This run uses the IHP SG13G2 PDK with a modified .lib file. The gates' delay, capacitance and power values were changed, so the results differ from those of the original IHP SG13G2. The other PDK files (.lef, .gds, wire RC) are unchanged.

--- config.mk ---
export PLATFORM = ihp-sg13g2
export DESIGN_NAME = uart_tx_ctrl_flat
export DESIGN_NICKNAME = d
export VERILOG_FILES = /design/src/rtl/uart_tx_ctrl_pkg.sv /design/src/rtl/uart_tx_ctrl_if.sv /design/src/rtl/uart_tx_ctrl.sv /design/src/flat_wrapper.sv
export SDC_FILE = /design/constraint.sdc
export NUM_CORES = 1
export LEC_CHECK = 0
export BUFFER_PORTS_ARGS = -buffer_cell sg13g2_buf_2
export CORE_MARGIN = 20
export CORE_UTILIZATION = 40
export CTS_CLUSTER_DIAMETER = 120
export DETAILED_ROUTE_END_ITERATION = 12
export LIB_FILES = /design/modified/sg13g2_stdcell_typ_1p20V_25C.lib
export PLACE_DENSITY_LB_ADDON = 0.05
export SLEW_MARGIN = 10
export SYNTH_ARGS = -nofsm -noshare
export SYNTH_HDL_FRONTEND = slang
export SYNTH_SLANG_ARGS = --single-unit
--- constraint.sdc ---
create_clock -name clk -period 2.2 [get_ports clk]
set_clock_uncertainty 0.2 [all_clocks]
set_input_delay 0.33 -clock clk [delete_from_list [all_inputs] [get_ports clk]]
set_output_delay 0.33 -clock clk [all_outputs]
set_load 0.02 [all_outputs]
--- src/rtl/uart_tx_ctrl_pkg.sv ---
// Shared definitions for the UART transmit path: FSM state encoding,
// default oversampling factor and the baud divisor used by baud_gen.
package uart_tx_ctrl_pkg;

    // clk cycles between baud ticks produced by baud_gen
    localparam int DIVISOR        = 4;
    // default baud ticks per serial bit
    localparam int DEF_OVERSAMPLE = 16;
    // counter widths: tick_cnt covers OVERSAMPLE up to 255, bit_cnt covers 8 data bits
    localparam int TICK_CNT_W     = 8;
    localparam int BIT_CNT_W      = 3;

    typedef enum logic [2:0] {
        IDLE   = 3'd0,
        ALIGN  = 3'd1,
        START  = 3'd2,
        DATA   = 3'd3,
        PARITY = 3'd4,
        STOP   = 3'd5
    } tx_state_t;

endpackage

--- src/rtl/uart_tx_ctrl_if.sv ---
// Host-side byte handshake into the transmit controller.
interface uart_tx_ctrl_if #(
    parameter int DATA_BITS = 8
);
    logic [DATA_BITS-1:0] tx_data;
    logic                 tx_valid;
    logic                 tx_ready;

    modport master (output tx_data, output tx_valid, input tx_ready);
    modport slave  (input tx_data, input tx_valid, output tx_ready);
endinterface

--- src/rtl/uart_tx_ctrl.sv ---
// UART transmit controller. Serialises start, data (LSB first), optional
// parity and stop bits, holding each bit for OVERSAMPLE baud ticks. The tick
// comes from an external baud_gen so the receiver can share it.
module uart_tx_ctrl
    import uart_tx_ctrl_pkg::*;
#(
    parameter int DATA_BITS  = 8,
    parameter int OVERSAMPLE = DEF_OVERSAMPLE,
    parameter int PARITY_EN  = 0,
    parameter int PARITY_ODD = 0,
    parameter int STOP_BITS  = 1
) (
    input  logic           clk,
    input  logic           rstN,
    input  logic           tick,
    uart_tx_ctrl_if.slave  host,
    output logic           tx,
    output logic           busy
);

    localparam logic [TICK_CNT_W-1:0] TICK_LAST = TICK_CNT_W'(OVERSAMPLE - 1);
    localparam logic [BIT_CNT_W-1:0]  DATA_LAST = BIT_CNT_W'(DATA_BITS - 1);
    localparam logic [BIT_CNT_W-1:0]  STOP_LAST = BIT_CNT_W'(STOP_BITS - 1);

    tx_state_t              state;
    logic [TICK_CNT_W-1:0]  tick_cnt;
    logic [BIT_CNT_W-1:0]   bit_cnt;
    logic [DATA_BITS-1:0]   sh;
    logic                   par;
    logic                   bit_end;

    // current serial bit has been held for its full OVERSAMPLE ticks
    assign bit_end = tick && (tick_cnt == TICK_LAST);

    // handshake and status are decoded from the state register only
    assign host.tx_ready = (state == IDLE);
    assign busy          = (state != IDLE);

    // frame sequencer; tx is driven from this register so the pad never glitches
    always_ff @(posedge clk or negedge rstN) begin
        if (!rstN) begin
            state    <= IDLE;
            tx       <= 1'b1;
            tick_cnt <= '0;
            bit_cnt  <= '0;
            sh       <= '0;
            par      <= 1'b0;
        end else begin
            case (state)
                IDLE: begin
                    tx <= 1'b1;
                    if (host.tx_valid) begin
                        sh       <= host.tx_data;
                        par      <= (^host.tx_data) ^ 1'(PARITY_ODD);
                        tick_cnt <= '0;
                        bit_cnt  <= '0;
                        state    <= ALIGN;
                    end
                end

                // start edge is placed on a tick so the start bit gets full width
                ALIGN: begin
                    if (tick) begin
                        tx       <= 1'b0;
                        tick_cnt <= '0;
                        state    <= START;
                    end
                end

                START, DATA, PARITY, STOP: begin
                    if (tick && !bit_end) begin
                        tick_cnt <= tick_cnt + 1'b1;
                    end else if (bit_end) begin
                        tick_cnt <= '0;
                        case (state)
                            START: begin
                                tx      <= sh[0];
                                bit_cnt <= '0;
                                state   <= DATA;
                            end
                            DATA: begin
                                if (bit_cnt == DATA_LAST) begin
                                    bit_cnt <= '0;
                                    if (PARITY_EN != 0) begin
                                        tx    <= par;
                                        state <= PARITY;
                                    end else begin
                                        tx    <= 1'b1;
                                        state <= STOP;
                                    end
                                end else begin
                                    // next bit comes from sh[1] before the shift lands
                                    tx      <= sh[1];
                                    sh      <= {1'b0, sh[DATA_BITS-1:1]};
                                    bit_cnt <= bit_cnt + 1'b1;
                                end
                            end
                            PARITY: begin
                                tx      <= 1'b1;
                                bit_cnt <= '0;
                                state   <= STOP;
                            end
                            default: begin
                                tx <= 1'b1;
                                if (bit_cnt == STOP_LAST) begin
                                    bit_cnt <= '0;
                                    state   <= IDLE;
                                end else begin
                                    bit_cnt <= bit_cnt + 1'b1;
                                end
                            end
                        endcase
                    end
                end

                default: begin
                    tx    <= 1'b1;
                    state <= IDLE;
                end
            endcase
        end
    end

endmodule
--- src/flat_wrapper.sv ---
// flat-port wrapper written by rule: the top's interface ports become plain ports
module uart_tx_ctrl_flat import uart_tx_ctrl_pkg::*;
#(
    parameter int DATA_BITS  = 8,
    parameter int OVERSAMPLE = DEF_OVERSAMPLE,
    parameter int PARITY_EN  = 0,
    parameter int PARITY_ODD = 0,
    parameter int STOP_BITS  = 1
)
  (clk, rstN, tick, tx, busy, host_tx_data, host_tx_valid, host_tx_ready);
  uart_tx_ctrl_if #(.DATA_BITS(DATA_BITS)) host_i ();
  input  logic clk;
  input  logic rstN;
  input  logic tick;
  output logic tx;
  output logic busy;
  input wire logic [$bits(host_i.tx_data)-1:0] host_tx_data;
  input wire logic [$bits(host_i.tx_valid)-1:0] host_tx_valid;
  output wire logic [$bits(host_i.tx_ready)-1:0] host_tx_ready;
  assign host_i.tx_data = host_tx_data;
  assign host_i.tx_valid = host_tx_valid;
  assign host_tx_ready = host_i.tx_ready;
  uart_tx_ctrl #(.DATA_BITS(DATA_BITS), .OVERSAMPLE(OVERSAMPLE), .PARITY_EN(PARITY_EN), .PARITY_ODD(PARITY_ODD), .STOP_BITS(STOP_BITS)) u_core (.clk(clk), .rstN(rstN), .tick(tick), .host(host_i), .tx(tx), .busy(busy));
endmodule
--- ihp-sg13g2_excerpts/config.mk ---
# From ihp-sg13g2/config.mk (excerpt)
# A value set with ?= is a default, which the design's own settings replace.
export DONT_USE_CELLS += \
sg13g2_lgcp_1 \
sg13g2_sighold \
sg13g2_slgcp_1 \
sg13g2_dfrbp_2
export CORE_MARGIN ?= 17.5
export PLACE_DENSITY ?= 0.65
export MIN_ROUTING_LAYER    ?= Metal2
export MAX_ROUTING_LAYER    ?= Metal5
--- ihp-sg13g2_excerpts/tech.lef ---
# From ihp-sg13g2/lef/sg13g2_tech.lef (excerpt)
LAYER Metal2
  TYPE ROUTING ;
  DIRECTION VERTICAL ;
  PITCH 0.48 ;
  WIDTH 0.20 ;
END Metal2
LAYER Metal3
  TYPE ROUTING ;
  DIRECTION HORIZONTAL ;
  PITCH 0.42 ;
  WIDTH 0.20 ;
END Metal3
LAYER Metal4
  TYPE ROUTING ;
  DIRECTION VERTICAL ;
  PITCH 0.48 ;
  WIDTH 0.20 ;
END Metal4
LAYER Metal5
  TYPE ROUTING ;
  DIRECTION HORIZONTAL ;
  PITCH 0.42 ;
  WIDTH 0.20 ;
END Metal5
# From ihp-sg13g2/lef/sg13g2_stdcell.lef (excerpt)
SITE CoreSite
  CLASS CORE ;
  SIZE 0.48 BY 3.78 ;
END CoreSite
--- ihp-sg13g2_excerpts/setRC.tcl ---
# From ihp-sg13g2/setRC.tcl (excerpt)
# Resistance in kohm and capacitance in pF, per um of wire. Final timing uses extracted values instead.
set_layer_rc -layer Metal2 -resistance 2.53519E-03 -capacitance 1.69121E-04
set_layer_rc -layer Metal3 -resistance 1.54329E-03 -capacitance 1.82832E-04
set_layer_rc -layer Metal4 -resistance 6.31424E-04 -capacitance 1.66454E-04
set_layer_rc -layer Metal5 -resistance 6.84051E-04 -capacitance 8.57431E-05
set_wire_rc -signal -resistance 2.07259E-03 -capacitance 1.73072E-04
set_wire_rc -clock -resistance 2.48603E-03 -capacitance 1.44812E-04
--- ihp-sg13g2_excerpts/modified/cells.lib ---
/* modified .lib (not the original values) */
/* An excerpt, not the whole library; the values are the modified ones that the flow read. Cells:
   for some kinds of gate, the type with the most total area after synthesis of the first run. It
   also covers part of the worst setup path after layout of the first run. Some of that path's arcs
   have their delay table, with only the index points near the path's slews and loads. Further
   tables are examples, with their first few index points only. Other cells, attributes and tables
   are omitted. */
/* /design/modified/sg13g2_stdcell_typ_1p20V_25C.lib (modified) */
library (sg13g2_stdcell_typ_1p20V_25C) {
  delay_model : table_lookup;
  capacitive_load_unit (1,pf);
  leakage_power_unit : "1pW";
  time_unit : "1ns";
  voltage_unit : "1V";
  input_threshold_pct_fall : 50;
  input_threshold_pct_rise : 50;
  nom_voltage : 1.2;
  output_threshold_pct_fall : 50;
  output_threshold_pct_rise : 50;
  slew_lower_threshold_pct_fall : 20;
  slew_lower_threshold_pct_rise : 20;
  slew_upper_threshold_pct_fall : 80;
  slew_upper_threshold_pct_rise : 80;
  power_lut_template (POWER_7x7ds1) {
    variable_1 : input_transition_time;
    variable_2 : total_output_net_capacitance;
  }
  lu_table_template (TIMING_DELAY_7x7ds1) {
    variable_1 : input_net_transition;
    variable_2 : total_output_net_capacitance;
  }
  power_lut_template (passive_POWER_7x1ds1) {
    variable_1 : input_transition_time;
  }
  cell (sg13g2_a21oi_1) {
    area : 9.072;
    cell_leakage_power : 96.1607;
    pin (Y) {
      direction : "output";
      function : "!((A1*A2)+B1)";
      timing () {
        related_pin : "A1";
        timing_sense : negative_unate;
        timing_type : combinational;
        cell_rise (TIMING_DELAY_7x7ds1) {
          index_1 ("0.0186, 0.0966");
          index_2 ("0.001, 0.0234, 0.039");
          values ( \
            "0.0633288, 0.241249, 0.362794", \
            "0.0980745, 0.285069, 0.407186" \
          );
        }
      }
    }
    pin (A1) {
      direction : "input";
      capacitance : 0.002381;
      rise_capacitance : 0.00235888;
      fall_capacitance : 0.00240312;
    }
    pin (A2) {
      direction : "input";
      capacitance : 0.0024091;
      rise_capacitance : 0.0024457;
      fall_capacitance : 0.0023725;
    }
    pin (B1) {
      direction : "input";
      capacitance : 0.00227385;
      rise_capacitance : 0.00232955;
      fall_capacitance : 0.00221815;
    }
  }
  cell (sg13g2_and2_1) {
    area : 9.072;
    cell_leakage_power : 89.4465;
    pin (X) {
      direction : "output";
      function : "(A*B)";
      timing () {
        related_pin : "A";
        timing_sense : positive_unate;
        timing_type : combinational;
        cell_rise (TIMING_DELAY_7x7ds1) {
          index_1 ("0.174, 0.3294");
          index_2 ("0.0234, 0.039, 0.0648");
          values ( \
            "0.264371, 0.325327, 0.42512", \
            "0.309924, 0.370539, 0.469819" \
          );
        }
      }
    }
    pin (A) {
      direction : "input";
      capacitance : 0.00264426;
      rise_capacitance : 0.00264614;
      fall_capacitance : 0.00264237;
    }
    pin (B) {
      direction : "input";
      capacitance : 0.00263756;
      rise_capacitance : 0.00269308;
      fall_capacitance : 0.00258205;
    }
  }
  cell (sg13g2_and4_1) {
    area : 14.5152;
    pin (X) {
      direction : "output";
      function : "(A*B*C*D)";
      timing () {
        related_pin : "B";
        timing_sense : positive_unate;
        timing_type : combinational;
        cell_rise (TIMING_DELAY_7x7ds1) {
          index_1 ("0.0966, 0.174");
          index_2 ("0.001, 0.0234");
          values ( \
            "0.218294, 0.334358", \
            "0.250978, 0.369073" \
          );
        }
      }
    }
    pin (A) {
      direction : "input";
      capacitance : 0.00246456;
      rise_capacitance : 0.00245066;
      fall_capacitance : 0.00247847;
    }
    pin (B) {
      direction : "input";
      capacitance : 0.00259562;
      rise_capacitance : 0.00263147;
      fall_capacitance : 0.00255976;
    }
    pin (C) {
      direction : "input";
      capacitance : 0.00259084;
      rise_capacitance : 0.00263637;
      fall_capacitance : 0.00254531;
    }
    pin (D) {
      direction : "input";
      capacitance : 0.00259912;
      rise_capacitance : 0.00265446;
      fall_capacitance : 0.00254376;
    }
  }
  cell (sg13g2_buf_1) {
    area : 7.2576;
    pin (X) {
      direction : "output";
      function : "A";
      timing () {
        related_pin : "A";
        timing_sense : positive_unate;
        timing_type : combinational;
        cell_rise (TIMING_DELAY_7x7ds1) {
          index_1 ("0.0966, 0.174, 0.3294");
          index_2 ("0.0234, 0.039");
          values ( \
            "0.180566, 0.233379", \
            "0.206643, 0.259355", \
            "0.245272, 0.297885" \
          );
        }
      }
    }
    pin (A) {
      direction : "input";
      capacitance : 0.00172018;
      rise_capacitance : 0.00174247;
      fall_capacitance : 0.00169788;
    }
  }
  cell (sg13g2_buf_8) {
    area : 23.5872;
    cell_leakage_power : 581.86;
    pin (X) {
      direction : "output";
      function : "A";
    }
    pin (A) {
      direction : "input";
      capacitance : 0.00650999;
      rise_capacitance : 0.00661873;
      fall_capacitance : 0.00640127;
    }
  }
  cell (sg13g2_dfrbpq_1) {
    area : 48.9888;
    cell_leakage_power : 387.992;
    pin (Q) {
      direction : "output";
      function : "IQ";
      timing () {
        related_pin : "CLK";
        timing_sense : non_unate;
        timing_type : rising_edge;
        cell_rise (TIMING_DELAY_7x7ds1) {
          index_1 ("0.0186, 0.0966");
          index_2 ("0.001, 0.0234, 0.039");
          values ( \
            "0.200079, 0.283592, 0.339036", \
            "0.24817, 0.332419, 0.388012" \
          );
        }
      }
    }
    pin (CLK) {
      direction : "input";
      capacitance : 0.00307434;
      rise_capacitance : 0.00329598;
      fall_capacitance : 0.00281577;
      internal_power () {
        rise_power (passive_POWER_7x1ds1) {
          index_1 ("0.0186, 0.0966");
          values ( \
            "0.0185586, 0.0179096" \
          );
        }
      }
    }
    pin (D) {
      direction : "input";
      capacitance : 0.00157578;
      rise_capacitance : 0.00156458;
      fall_capacitance : 0.00158699;
    }
    pin (RESET_B) {
      direction : "input";
      capacitance : 0.00564619;
      rise_capacitance : 0.00565721;
      fall_capacitance : 0.005637;
    }
    ff (IQ,IQN) {
      clear : "RESET_B'";
      clocked_on : "CLK";
      next_state : "D";
    }
  }
  cell (sg13g2_inv_1) {
    area : 5.4432;
    cell_leakage_power : 57.9629;
    pin (Y) {
      direction : "output";
      function : "!(A)";
      timing () {
        related_pin : "A";
        timing_sense : negative_unate;
        timing_type : combinational;
        cell_rise (TIMING_DELAY_7x7ds1) {
          index_1 ("0.0186, 0.0966");
          index_2 ("0.001, 0.0234");
          values ( \
            "0.0183026, 0.0755582", \
            "0.0354517, 0.113367" \
          );
        }
      }
    }
    pin (A) {
      direction : "input";
      capacitance : 0.00215059;
      rise_capacitance : 0.0021894;
      fall_capacitance : 0.00211178;
    }
  }
  cell (sg13g2_mux2_1) {
    area : 18.144;
    cell_leakage_power : 204.461;
    pin (X) {
      direction : "output";
      function : "(!S*A0)+(S*A1)";
      timing () {
        related_pin : "A0";
        timing_sense : positive_unate;
        timing_type : combinational;
        cell_rise (TIMING_DELAY_7x7ds1) {
          index_1 ("0.0186, 0.0966, 0.174");
          index_2 ("0.001, 0.0234, 0.039");
          values ( \
            "0.0793178, 0.150218, 0.194784", \
            "0.114972, 0.186207, 0.23087", \
            "0.139235, 0.211366, 0.256173" \
          );
        }
      }
      internal_power () {
        related_pin : "S";
        rise_power (POWER_7x7ds1) {
          index_1 ("0.0186, 0.0966");
          index_2 ("0.001, 0.0234");
          values ( \
            "0.0102568, 0.0106868", \
            "0.0101535, 0.0105618" \
          );
        }
      }
    }
    pin (A0) {
      direction : "input";
      capacitance : 0.00278055;
      rise_capacitance : 0.00282301;
      fall_capacitance : 0.00273808;
    }
    pin (A1) {
      direction : "input";
      capacitance : 0.00288461;
      rise_capacitance : 0.0029269;
      fall_capacitance : 0.00284232;
    }
    pin (S) {
      direction : "input";
      capacitance : 0.00505031;
      rise_capacitance : 0.00509659;
      fall_capacitance : 0.00500403;
    }
  }
  cell (sg13g2_nand3_1) {
    area : 9.072;
    cell_leakage_power : 49.6953;
    pin (Y) {
      direction : "output";
      function : "!(A*B*C)";
      internal_power () {
        related_pin : "C";
        rise_power (POWER_7x7ds1) {
          index_1 ("0.0186, 0.0966");
          index_2 ("0.001, 0.0234");
          values ( \
            "0.00344599, 0.00346345", \
            "0.00313491, 0.00330712" \
          );
        }
      }
    }
    pin (A) {
      direction : "input";
      capacitance : 0.00267819;
      rise_capacitance : 0.00271164;
      fall_capacitance : 0.00264473;
    }
    pin (B) {
      direction : "input";
      capacitance : 0.00279883;
      rise_capacitance : 0.00289687;
      fall_capacitance : 0.00270079;
    }
    pin (C) {
      direction : "input";
      capacitance : 0.00277063;
      rise_capacitance : 0.00288323;
      fall_capacitance : 0.00265802;
    }
  }
  cell (sg13g2_nand4_1) {
    area : 10.8864;
    pin (Y) {
      direction : "output";
      function : "!(A*B*C*D)";
      timing () {
        related_pin : "C";
        timing_sense : negative_unate;
        timing_type : combinational;
        cell_fall (TIMING_DELAY_7x7ds1) {
          index_1 ("0.0966, 0.174, 0.3294");
          index_2 ("0.001, 0.0234, 0.039");
          values ( \
            "0.12476, 0.341651, 0.487931", \
            "0.146088, 0.372672, 0.519778", \
            "0.177592, 0.428389, 0.580192" \
          );
        }
      }
    }
    pin (A) {
      direction : "input";
      capacitance : 0.00267006;
      rise_capacitance : 0.0026993;
      fall_capacitance : 0.00264081;
    }
    pin (B) {
      direction : "input";
      capacitance : 0.00279962;
      rise_capacitance : 0.00288949;
      fall_capacitance : 0.00270973;
    }
    pin (C) {
      direction : "input";
      capacitance : 0.00281704;
      rise_capacitance : 0.00291873;
      fall_capacitance : 0.00271534;
    }
    pin (D) {
      direction : "input";
      capacitance : 0.00278939;
      rise_capacitance : 0.00290278;
      fall_capacitance : 0.002676;
    }
  }
  cell (sg13g2_nor2_1) {
    area : 7.2576;
    cell_leakage_power : 86.2404;
    pin (Y) {
      direction : "output";
      function : "!(A+B)";
      timing () {
        related_pin : "A";
        timing_sense : negative_unate;
        timing_type : combinational;
        cell_rise (TIMING_DELAY_7x7ds1) {
          index_1 ("0.0186, 0.0966");
          index_2 ("0.001, 0.0234");
          values ( \
            "0.0327194, 0.134875", \
            "0.0511763, 0.159151" \
          );
        }
      }
    }
    pin (A) {
      direction : "input";
      capacitance : 0.0022197;
      rise_capacitance : 0.00219889;
      fall_capacitance : 0.0022405;
    }
    pin (B) {
      direction : "input";
      capacitance : 0.00213091;
      rise_capacitance : 0.00218472;
      fall_capacitance : 0.0020771;
    }
  }
  cell (sg13g2_o21ai_1) {
    area : 9.072;
    cell_leakage_power : 120.308;
    pin (Y) {
      direction : "output";
      function : "!((A1+A2)*B1)";
      timing () {
        related_pin : "A2";
        timing_sense : negative_unate;
        timing_type : combinational;
        cell_rise (TIMING_DELAY_7x7ds1) {
          index_1 ("0.0186, 0.0966, 0.174, 0.3294");
          index_2 ("0.001, 0.0234");
          values ( \
            "0.0672564, 0.248819", \
            "0.101082, 0.289791", \
            "0.124823, 0.329814", \
            "0.159075, 0.404216" \
          );
        }
      }
    }
    pin (A1) {
      direction : "input";
      capacitance : 0.00350641;
      rise_capacitance : 0.00360275;
      fall_capacitance : 0.00341008;
    }
    pin (A2) {
      direction : "input";
      capacitance : 0.00347422;
      rise_capacitance : 0.00366864;
      fall_capacitance : 0.00327981;
    }
    pin (B1) {
      direction : "input";
      capacitance : 0.00333802;
      rise_capacitance : 0.0034316;
      fall_capacitance : 0.00324443;
    }
  }
  cell (sg13g2_or4_1) {
    area : 14.5152;
    cell_leakage_power : 126.591;
    pin (X) {
      direction : "output";
      function : "(A+B+C+D)";
      timing () {
        related_pin : "A";
        timing_sense : positive_unate;
        timing_type : combinational;
        cell_rise (TIMING_DELAY_7x7ds1) {
          index_1 ("0.0186, 0.0966");
          index_2 ("0.001, 0.0234, 0.039");
          values ( \
            "0.09457, 0.192067, 0.253926", \
            "0.154882, 0.252165, 0.314045" \
          );
        }
      }
    }
    pin (A) {
      direction : "input";
      capacitance : 0.00287251;
      rise_capacitance : 0.00288713;
      fall_capacitance : 0.00285789;
    }
    pin (B) {
      direction : "input";
      capacitance : 0.00277184;
      rise_capacitance : 0.0028108;
      fall_capacitance : 0.00273289;
    }
    pin (C) {
      direction : "input";
      capacitance : 0.00273547;
      rise_capacitance : 0.00279206;
      fall_capacitance : 0.0026789;
    }
    pin (D) {
      direction : "input";
      capacitance : 0.00264434;
      rise_capacitance : 0.00276009;
      fall_capacitance : 0.00252859;
    }
  }
  cell (sg13g2_xor2_1) {
    area : 14.5152;
    cell_leakage_power : 127.524;
    pin (X) {
      direction : "output";
      function : "(A^B)";
      timing () {
        related_pin : "A";
        timing_sense : non_unate;
        timing_type : combinational;
        cell_rise (TIMING_DELAY_7x7ds1) {
          index_1 ("0.0186, 0.0966, 0.174");
          index_2 ("0.001, 0.0234, 0.039");
          values ( \
            "0.0505045, 0.163974, 0.241688", \
            "0.0751121, 0.19244, 0.270407", \
            "0.090171, 0.216402, 0.295022" \
          );
        }
      }
    }
    pin (A) {
      direction : "input";
      capacitance : 0.00430895;
      rise_capacitance : 0.00436024;
      fall_capacitance : 0.00425766;
    }
    pin (B) {
      direction : "input";
      capacitance : 0.00385171;
      rise_capacitance : 0.00391258;
      fall_capacitance : 0.00379084;
    }
  }
}
# results with the modified .lib
==> Use of the excerpt's cells after synthesis of the first run <==
{ "synth_cells_by_type": {"columns": ["cell", "n", "total_area_um2"], "rows": [
  ["dfrbpq_1", 23, 1126.7],
  ["mux2_1", 15, 272.2],
  ["nand3_1", 14, 127.0],
  ["o21ai_1", 11, 99.8],
  ["nand4_1", 8, 87.1],
  ["a21oi_1", 8, 72.6],
  ["buf_8", 3, 70.8],
  ["inv_1", 11, 59.9],
  ["nor2_1", 8, 58.1],
  ["xor2_1", 4, 58.1],
  ["buf_1", 7, 50.8],
  ["and2_1", 5, 45.4],
  ["or4_1", 2, 29.0],
  ["and4_1", 1, 14.5],
  ["types not in the excerpt (14)", 40, 402.6],
  ["total", 160, 2574.4]
]} }

==> Slew, load and delay along the final worst setup path of the first run <==
With extracted wires. A load is pins plus wire; the timer also models wire resistance, so a delay can differ from the table's value at that load.
{ "layout_launch": {"path_type": "flip-flop to flip-flop", "launch_clk_at_ns": 0.2346} }
{ "layout_arcs": {"columns": ["cell", "arc", "edges", "input_wire_delay_ns", "input_transition_ns", "load_cap_pF", "cell_delay_ns", "out_arrival_ns"], "rows": [
  ["dfrbpq_1", "CLK -> Q", "rise -> rise", 0.0000, 0.0601, 0.0295, 0.3311, 0.5657],
  ["and4_1", "B -> X", "rise -> rise", 0.0003, 0.1602, 0.0161, 0.3242, 0.8902],
  ["buf_1", "A -> X", "rise -> rise", 0.0003, 0.1239, 0.0356, 0.2305, 1.1209],
  ["and2_1", "A -> X", "rise -> rise", 0.0007, 0.1823, 0.0287, 0.2873, 1.4090],
  ["nand4_1", "C -> Y", "rise -> fall", 0.0004, 0.1742, 0.0061, 0.1981, 1.6075],
  ["o21ai_1", "A2 -> Y", "fall -> rise", 0.0001, 0.1490, 0.0059, 0.1612, 1.7688]
]} }
{ "layout_path_end": {"t_arrival_ns": 1.7688, "t_required_ns": 2.0511, "setup_slack_ns": 0.2823} }

# results with the modified .lib
==> impl_metrics.toml, run 1 <==
[status]
outcome = "finished clean"

[yosys]
synth_cell_types = 28
synth_top_area_share = 0.4377
syn_inst = 160
synth_top_cell_by_area = "dfrbpq_1"
synth-seq-area-share = 0.4377
synth.area.top_cells = "dfrbpq_1, mux2_1, nand3_1, o21ai_1, nand4_1"
syn_nets = 172
synth-seq-cells = 23
ys.flop_type = "dfrbpq_1"
yosysMostFrequentCell = "dfrbpq_1"
synthTopCellsByCount = "dfrbpq_1, mux2_1, nand3_1, inv_1, o21ai_1"
yosys_warnings = 1
syn_avg_cell_area_um2 = 16.09
synth_area_mm2 = 0.002575

[setup_path]
crit_slowest_cell = "dfrbpq_1"
cp_num_buf_inv = 1
max_stage_delay_ps = 330
endpoint_kind = "flop"
worstSetupPathType = "reg -> reg"
ff2ff_setup_slack_ps = 280
worstPathRequired_ps = 2050
critPathArrivalTime_ps = 1770
path_cells = "and4_1, buf_1, and2_1, nand4_1, o21ai_1"
cp-start-kind = "flop"
critPathMaxFanout = 8
crit_family = "simple AND/OR/NAND/NOR gates"

[sta]
worst_pin_slew_ps = 435.9
drv_fanout = 0
fin_crit_ps = 1918
grt_setup_unrepaired = "false"
slew_violations = 0
finalSetupViolCount = 0
max_slew_margin = 0.8262
hold_viol = 0
finalCritPeriodShare = 0.8717
setup_tns_ps = 0
fmax_mhz = 521.5

[die]
tapCellCount = 0
ioPinCount = 15
die_x_um = 120.2
core_mm2 = 0.006024
dieArea_mm2 = 0.01446
die_h_um = 120.2
start_util = 0.4274
num_rows = 20

[detailed_routing]
drc_errors = 0
vias = 1221
drt_iter0_drc = 56
postRouteAntennaNets = 0
viasPerCell = 6.746
first_pass_iters = 4
wire_per_inst_um = 25.23
wl_um = 4567

[cts]
path_clk_slew_ps = 60
clock_sinks = 23
clockBufferDepth = 2
cts_made_buffers = 5
post_cts_resized = 0
ctsRootBufferMaster = "buf_4"
ctsHtreeMaxLevel = 2
cts_setup_buffers = 0
cts_tree = "built"
clock_latency_ps = 230
postCtsHoldBufs = 0

[worst_hold_path]
min_path_type = "in -> reg"

[finish]
fin_nets = 194
diodes = 0
layout-drive-gt1-share = 0.1215
syn2layout_area_growth_pct = 6.624
stdcell_area_mm2 = 0.002745

[place]
place_congestion = 0.4740
portBuffers = 14
hpwl_um = 3489
dpl-instance-area_mm2 = 0.002658

[grt]
gr-total-overflow = 0
grt_pass1_vias = 1267
grt_max_degree = 9
grt.total_usage = 0.04702
antenna_found_initial = 0
grt_pass1_wl_um = 7531

[power_and_ir_drop]
irDropWorstVdd_mv = 4.310
power_leakage_nw = 169.2
powerDensity_mw_per_mm2 = 746.2

[flow_run]
cap_violations = 0
path summary, 6_finish.rpt:
check | start | endpoint | depth (start not counted)
setup / recovery | u_core.tick_cnt[0] | u_core.bit_cnt[0] | 5
hold / removal | host_tx_data[7] | u_core.sh[7] | 3
setup reg to reg | u_core.tick_cnt[0] | u_core.bit_cnt[0] | 5
hold reg to reg | u_core.sh[7] | u_core.sh[7] | 2
max in group asynchronous | rstN | u_core.sh[5] | 2
min in group asynchronous | rstN | u_core.tick_cnt[0] | 1
cells in the final DEF (no fill, tap or decap), drive strengths merged:
cell type and instances:
nor2 8, inv 11, and4 1, dfrbpq 23, a221oi 2, a21o 2, or4 2, nand2b 3
and2 5, mux2 15, and3 1, a22oi 6, nand2 10, nand3b 2, nand3 14, nand4 8
buf 32, nor2b 3, nor3 5, or3 1, or2 2, o21ai 11, a21oi 8, nor4 2
xor2 4
kinds of logic after synthesis:
kind of cell              after synthesis  synth area share
AOI/OAI and AO/OA                      29            0.1134
xor gates and xnor gates                4           0.02255
buffers and inverters                  22           0.07400
DFF                                    23            0.4377
muxes                                  15            0.1057
and+or+nand+nor                        67            0.2467
power by group:
group	internal [W]	total, W	switching, W
Combinational	0.000271	0.000460	0.000189
Clock	0.000139	0.000235	0.0000958
Sequential	0.00127	0.00135	0.0000828
metrics by stage:
stage | power, W | util | instances | hold slack, ps | setup WS [ps]
2_1_floorplan | 0.001751 | - | 160 | 137.5 | 486.8
3_3_place_gp | 0.001824 | 0.4413 | 175 | 176.8 | 369.2
3_5_place_dp | 0.001829 | 0.4413 | 175 | 164.4 | 366.5
4_1_cts | 0.002057 | 0.4557 | 181 | 106.8 | 307.8
5_1_grt | 0.002133 | 0.4557 | 181 | 124.5 | 150.3
6_report | 0.002048 | 0.4557 | 181 | 109.7 | 282.3
worst register-to-register path, delay by kind of cell (launching register included):
| family | cells | stage delay (ps) |
|---|---|---|
| and+or+nand+nor | 3 | 810 |
| AOI/OAI and AO/OA | 1 | 160 |
| DFF | 1 | 330 |
| buffers and inverters | 1 | 230 |
registers in the layout, summed over array words and instances (netlist names):
register         count
u_core.tick_cnt      8
u_core.state         3
u_core.bit_cnt       3
u_core.sh            8
u_core.tx            1
cell type report:
| class | count | area [um2] |
|---|---|---|
| Clock buffer | 6 | 87.09 |
| Timing Repair Buffer | 26 | 214.1 |
| Fill cell | 376 | 3279 |
| Multi-Input combinational cell | 115 | 1257 |
| Sequential cell | 23 | 1127 |
| Inverter | 11 | 59.88 |
routing by layer:
metal | global-route usage | wire length [um] | up-vias
Metal2 | 0.1104 | 2238 | 574
Metal5 | 0 | 0 | -
Metal4 | 0 | 52 | 0
Metal3 | 0.08112 | 2277 | 17
Metal1 | - | - | 630
Note: power is estimated with default switching activity, not from simulation.
==> run 2: changes to the inputs <==
CORE_UTILIZATION = 59   (was 40)
# results with the modified .lib
==> impl_metrics.toml, run 2 (synthesis gave the netlist of run 1 again) <==
[sta]
setup_tns_ps = 0
worst_pin_slew_ps = 440.4
hold_viol = 0
grt_setup_unrepaired = "false"
drv_fanout = 0
fmax_mhz = 511.7
worst_slack_ps = 245.8
max_slew_margin = 0.8244
slew_violations = 0
finalSetupViolCount = 0
fin_crit_ps = 1954
finalCritPeriodShare = 0.8883

[die]
ioPinCount = 15
num_rows = 16
dieArea_mm2 = 0.01125
start_util = 0.6474
core_mm2 = 0.003977
die_h_um = 106.1
tapCellCount = 0
die_x_um = 106.1

[cts]
clock_sinks = 23
cts_setup_buffers = 0
cts_made_buffers = 5
ctsHtreeMaxLevel = 2
clockBufferDepth = 2
cts_tree = "built"
postCtsHoldBufs = 0
post_cts_resized = 0
path_clk_slew_ps = 90
ctsRootBufferMaster = "buf_2"
clock_latency_ps = 240

[finish]
final_common_cell = "dfrbpq_1"
nFillCells = 192
syn2layout_area_growth_pct = 6.202
fin_nets = 196
mostFrequentLayoutCells = "dfrbpq_1, buf_2, mux2_1"
largest_registers = "u_core.sh x8, u_core.tick_cnt x8"
diodes = 0
layout-drive-gt1-share = 0.1257

[detailed_routing]
wire_per_inst_um = 25.42
viasPerCell = 6.765
postRouteAntennaNets = 0
drt_iter0_drc = 72
drc_errors = 0
wl_um = 4651
vias = 1238
first_pass_iters = 4

[setup_path]
endpoint_kind = "flop"
rr_worst_depth = 5
cp-start-kind = "flop"
ff2ff_setup_slack_ps = 250
worstSetupPathType = "reg -> reg"
worstPathRequired_ps = 2100
critPathArrivalTime_ps = 1850
critPathMaxFanout = 7

[place]
hpwl_um = 3689
post-place-ws_ps = 307.1
portBuffers = 14
place_congestion = 0.5303

[status]
outcome = "finished clean"

[grt]
grt_pass1_wl_um = 7660
grt_max_degree = 9
gr-total-overflow = 0
antenna_found_initial = 0
grt.total_usage = 0.06204
grt_pass1_vias = 1257

[power_and_ir_drop]
powerDensity_mw_per_mm2 = 731.9
irDropWorstVdd_mv = 3.935
power_leakage_nw = 72.87

[flow_run]
cap_violations = 0

[worst_hold_path]
min_path_type = "in -> reg"
hold_depth = 3
## run 2: path summary, 6_finish.rpt
kind	from	to
worst max-delay path	u_core.tick_cnt[0]	u_core.sh[4]
worst min-delay path	host_tx_valid	u_core.state[0]
worst max register to register	u_core.tick_cnt[0]	u_core.sh[4]
worst min register to register	u_core.sh[6]	u_core.sh[6]
max in group asynchronous	rstN	u_core.state[1]
min in group asynchronous	rstN	u_core.sh[0]
## run 2: report_power, final
part	internal, W	switching [W]
registers	0.00126	0.0000799
logic	0.000279	0.000205
clock network	0.0000858	0.0000887
## run 2: area by class of cell
type	count	area, um2	share of cell area
clock buffer	6	59.88	0.02190
inverter	11	59.88	0.02190
multi-input combinational	115	1257	0.4599
sequential	23	1127	0.4121
timing repair buffer	28	230.4	0.08427
## run 2: per-stage QoR
stage / utilization / instance area (um2) / hold slack (ps) / instances / power, W
CTS: 0.6875 / 2734 / 108.6 / 183 / 0.002001
global route: 0.6875 / 2734 / 79.53 / 183 / 0.002079
global placement: 0.6724 / 2674 / 168.4 / 177 / 0.001817
detailed placement: 0.6724 / 2674 / 176.3 / 177 / 0.001844
floorplan: - / 2575 / 137.5 / 160 / 0.001751
finish: 0.6875 / 2734 / 117.4 / 183 / 0.002001
## run 2: per-layer routing
layer   GRT usage  up-vias  routed length [um]
Metal1          -      631                   -
Metal2     0.1586      568                2409
Metal3    0.09743       39                2084
Metal4          0        0                 157
Metal5          0        -                   0
## run 2: worst max-delay path, stage by stage (launching register included)
cell and delay [ps]:
dfrbpq_1 340, and4_1 350, nand4_1 200, o21ai_1 310
buf_2 230, mux2_1 190
==> run 3: changes to the inputs <==
CORE_MARGIN = 18   (was 20)
CORE_UTILIZATION = 40   (was 59)
# results with the modified .lib
==> impl_metrics.toml, run 3 (synthesis gave the netlist of run 1 again) <==
[status]
outcome = "finished clean"

[place]
portBuffers = 14
place_congestion = 0.4814
hpwl_um = 3435
dpl-instance-area_mm2 = 0.002667

[cts]
cts_made_buffers = 5
post_cts_resized = 0
ctsHtreeMaxLevel = 2
cts_setup_buffers = 0
clock_latency_ps = 240
clock_sinks = 23
postCtsHoldBufs = 0
path_clk_slew_ps = 60
ctsRootBufferMaster = "buf_4"
cts_tree = "built"
clockBufferDepth = 2

[setup_path]
path_cells = "and4_1, buf_1, and2_1, nand4_1, o21ai_1"
crit_slowest_cell = "dfrbpq_1"
max_stage_delay_ps = 330
worstSetupPathType = "reg -> reg"
critPathMaxFanout = 8
worstPathRequired_ps = 2070
cp-start-kind = "flop"
critPathArrivalTime_ps = 1720
endpoint_kind = "flop"
rr_worst_depth = 5

[sta]
hold_slack_ps = 101.8
grt_setup_unrepaired = "false"
worst_pin_slew_ps = 466.6
drv_fanout = 0
finalCritPeriodShare = 0.8424
max_slew_margin = 0.8139
finalSetupViolCount = 0
hold_viol = 0
slew_violations = 0
fmax_mhz = 539.6
setup_tns_ps = 0
fin_crit_ps = 1853

[detailed_routing]
route.metal4.wl_um = 154
wire_per_inst_um = 25.01
wl_metal2_um = 2262
drc_errors = 0
drt_iter0_drc = 49
wl_um = 4552
routed-wl-metal3_um = 2136
top_layer_used = "Metal4"
viasPerCell = 6.659
first_pass_iters = 4
vias = 1212
postRouteAntennaNets = 0

[power_and_ir_drop]
powerDensity_mw_per_mm2 = 746.3
power_leakage_nw = 168.4
irDropWorstVdd_mv = 5.174
power_w = 0.002056

[worst_hold_path]
hold_depth = 3
min_path_type = "in -> reg"

[die]
core_mm2 = 0.006024
die_x_um = 116.2
num_rows = 20
ioPinCount = 15
dieArea_mm2 = 0.01351
die_h_um = 116.2
tapCellCount = 0
start_util = 0.4274

[finish]
utilization = 0.4572
layout-drive-gt1-share = 0.1264
final_common_cell = "dfrbpq_1"
syn2layout_area_growth_pct = 6.977
largest_registers = "u_core.sh x8, u_core.tick_cnt x8"
fin_nets = 195
mostFrequentLayoutCells = "dfrbpq_1, mux2_1, buf_2"
stdcell_area_mm2 = 0.002754
diodes = 0

[flow_run]
cap_violations = 0

[grt]
grt.total_usage = 0.04895
antenna_found_initial = 0
grt_pass1_wl_um = 7509
gr-total-overflow = 0
grt_max_degree = 9
grt_pass1_vias = 1267
[run 3: changes by cell type in the layout (fill, tap and decap cells not counted)]
| cell | delta |
|---|---|
| buf_2 | -5 |
| buf_4 | +5 |
| buf_1 | -1 |
[run 3: worst paths after layout]
kind,start,to,slack (ps)
min,host_tx_data[7],u_core.sh[7],100
max reg2reg,u_core.tick_cnt[0],u_core.bit_cnt[0],350
min reg2reg,u_core.sh[7],u_core.sh[7],170
max,u_core.tick_cnt[0],u_core.bit_cnt[0],350
max in group asynchronous,rstN,u_core.tick_cnt[2],1280
min in group asynchronous,rstN,u_core.state[0],190
[run 3: metrics by stage]
step / cells / worst slack, ps
finish: 182 / 346.7
global route: 182 / 215.2
CTS: 182 / 351.4
detailed placement: 176 / 389.3
global placement: 176 / 381.8
floorplan: 160 / 486.8
[run 3: power by group]
group	internal (W)	switching, W
sequential	0.00127	0.0000798
combinational	0.000275	0.000194
clock	0.000139	0.0000967
total	0.00169	0.000370
[run 3: area by class of cell]
cell class	instances	area [um2]
sequential	23	1127
multi-input combinational	115	1257
inverter	11	59.88
fill	379	3270
clock buffer	6	87.09
timing repair buffer	27	223.2
[run 3: critical path: cells and delay by family, from the launching register on]
family	cells	cell delay, ps
and+or+nand+nor	3	800
AOI/OAI and AO/OA	1	130
DFF	1	330
buffers and inverters	1	230
[run 3: metal layers]
metal   vias to the layer above  track usage
Metal4                        0            0
Metal2                      545       0.1167
Metal3                       33      0.08318
Metal5                        -            0
Metal1                      634            -
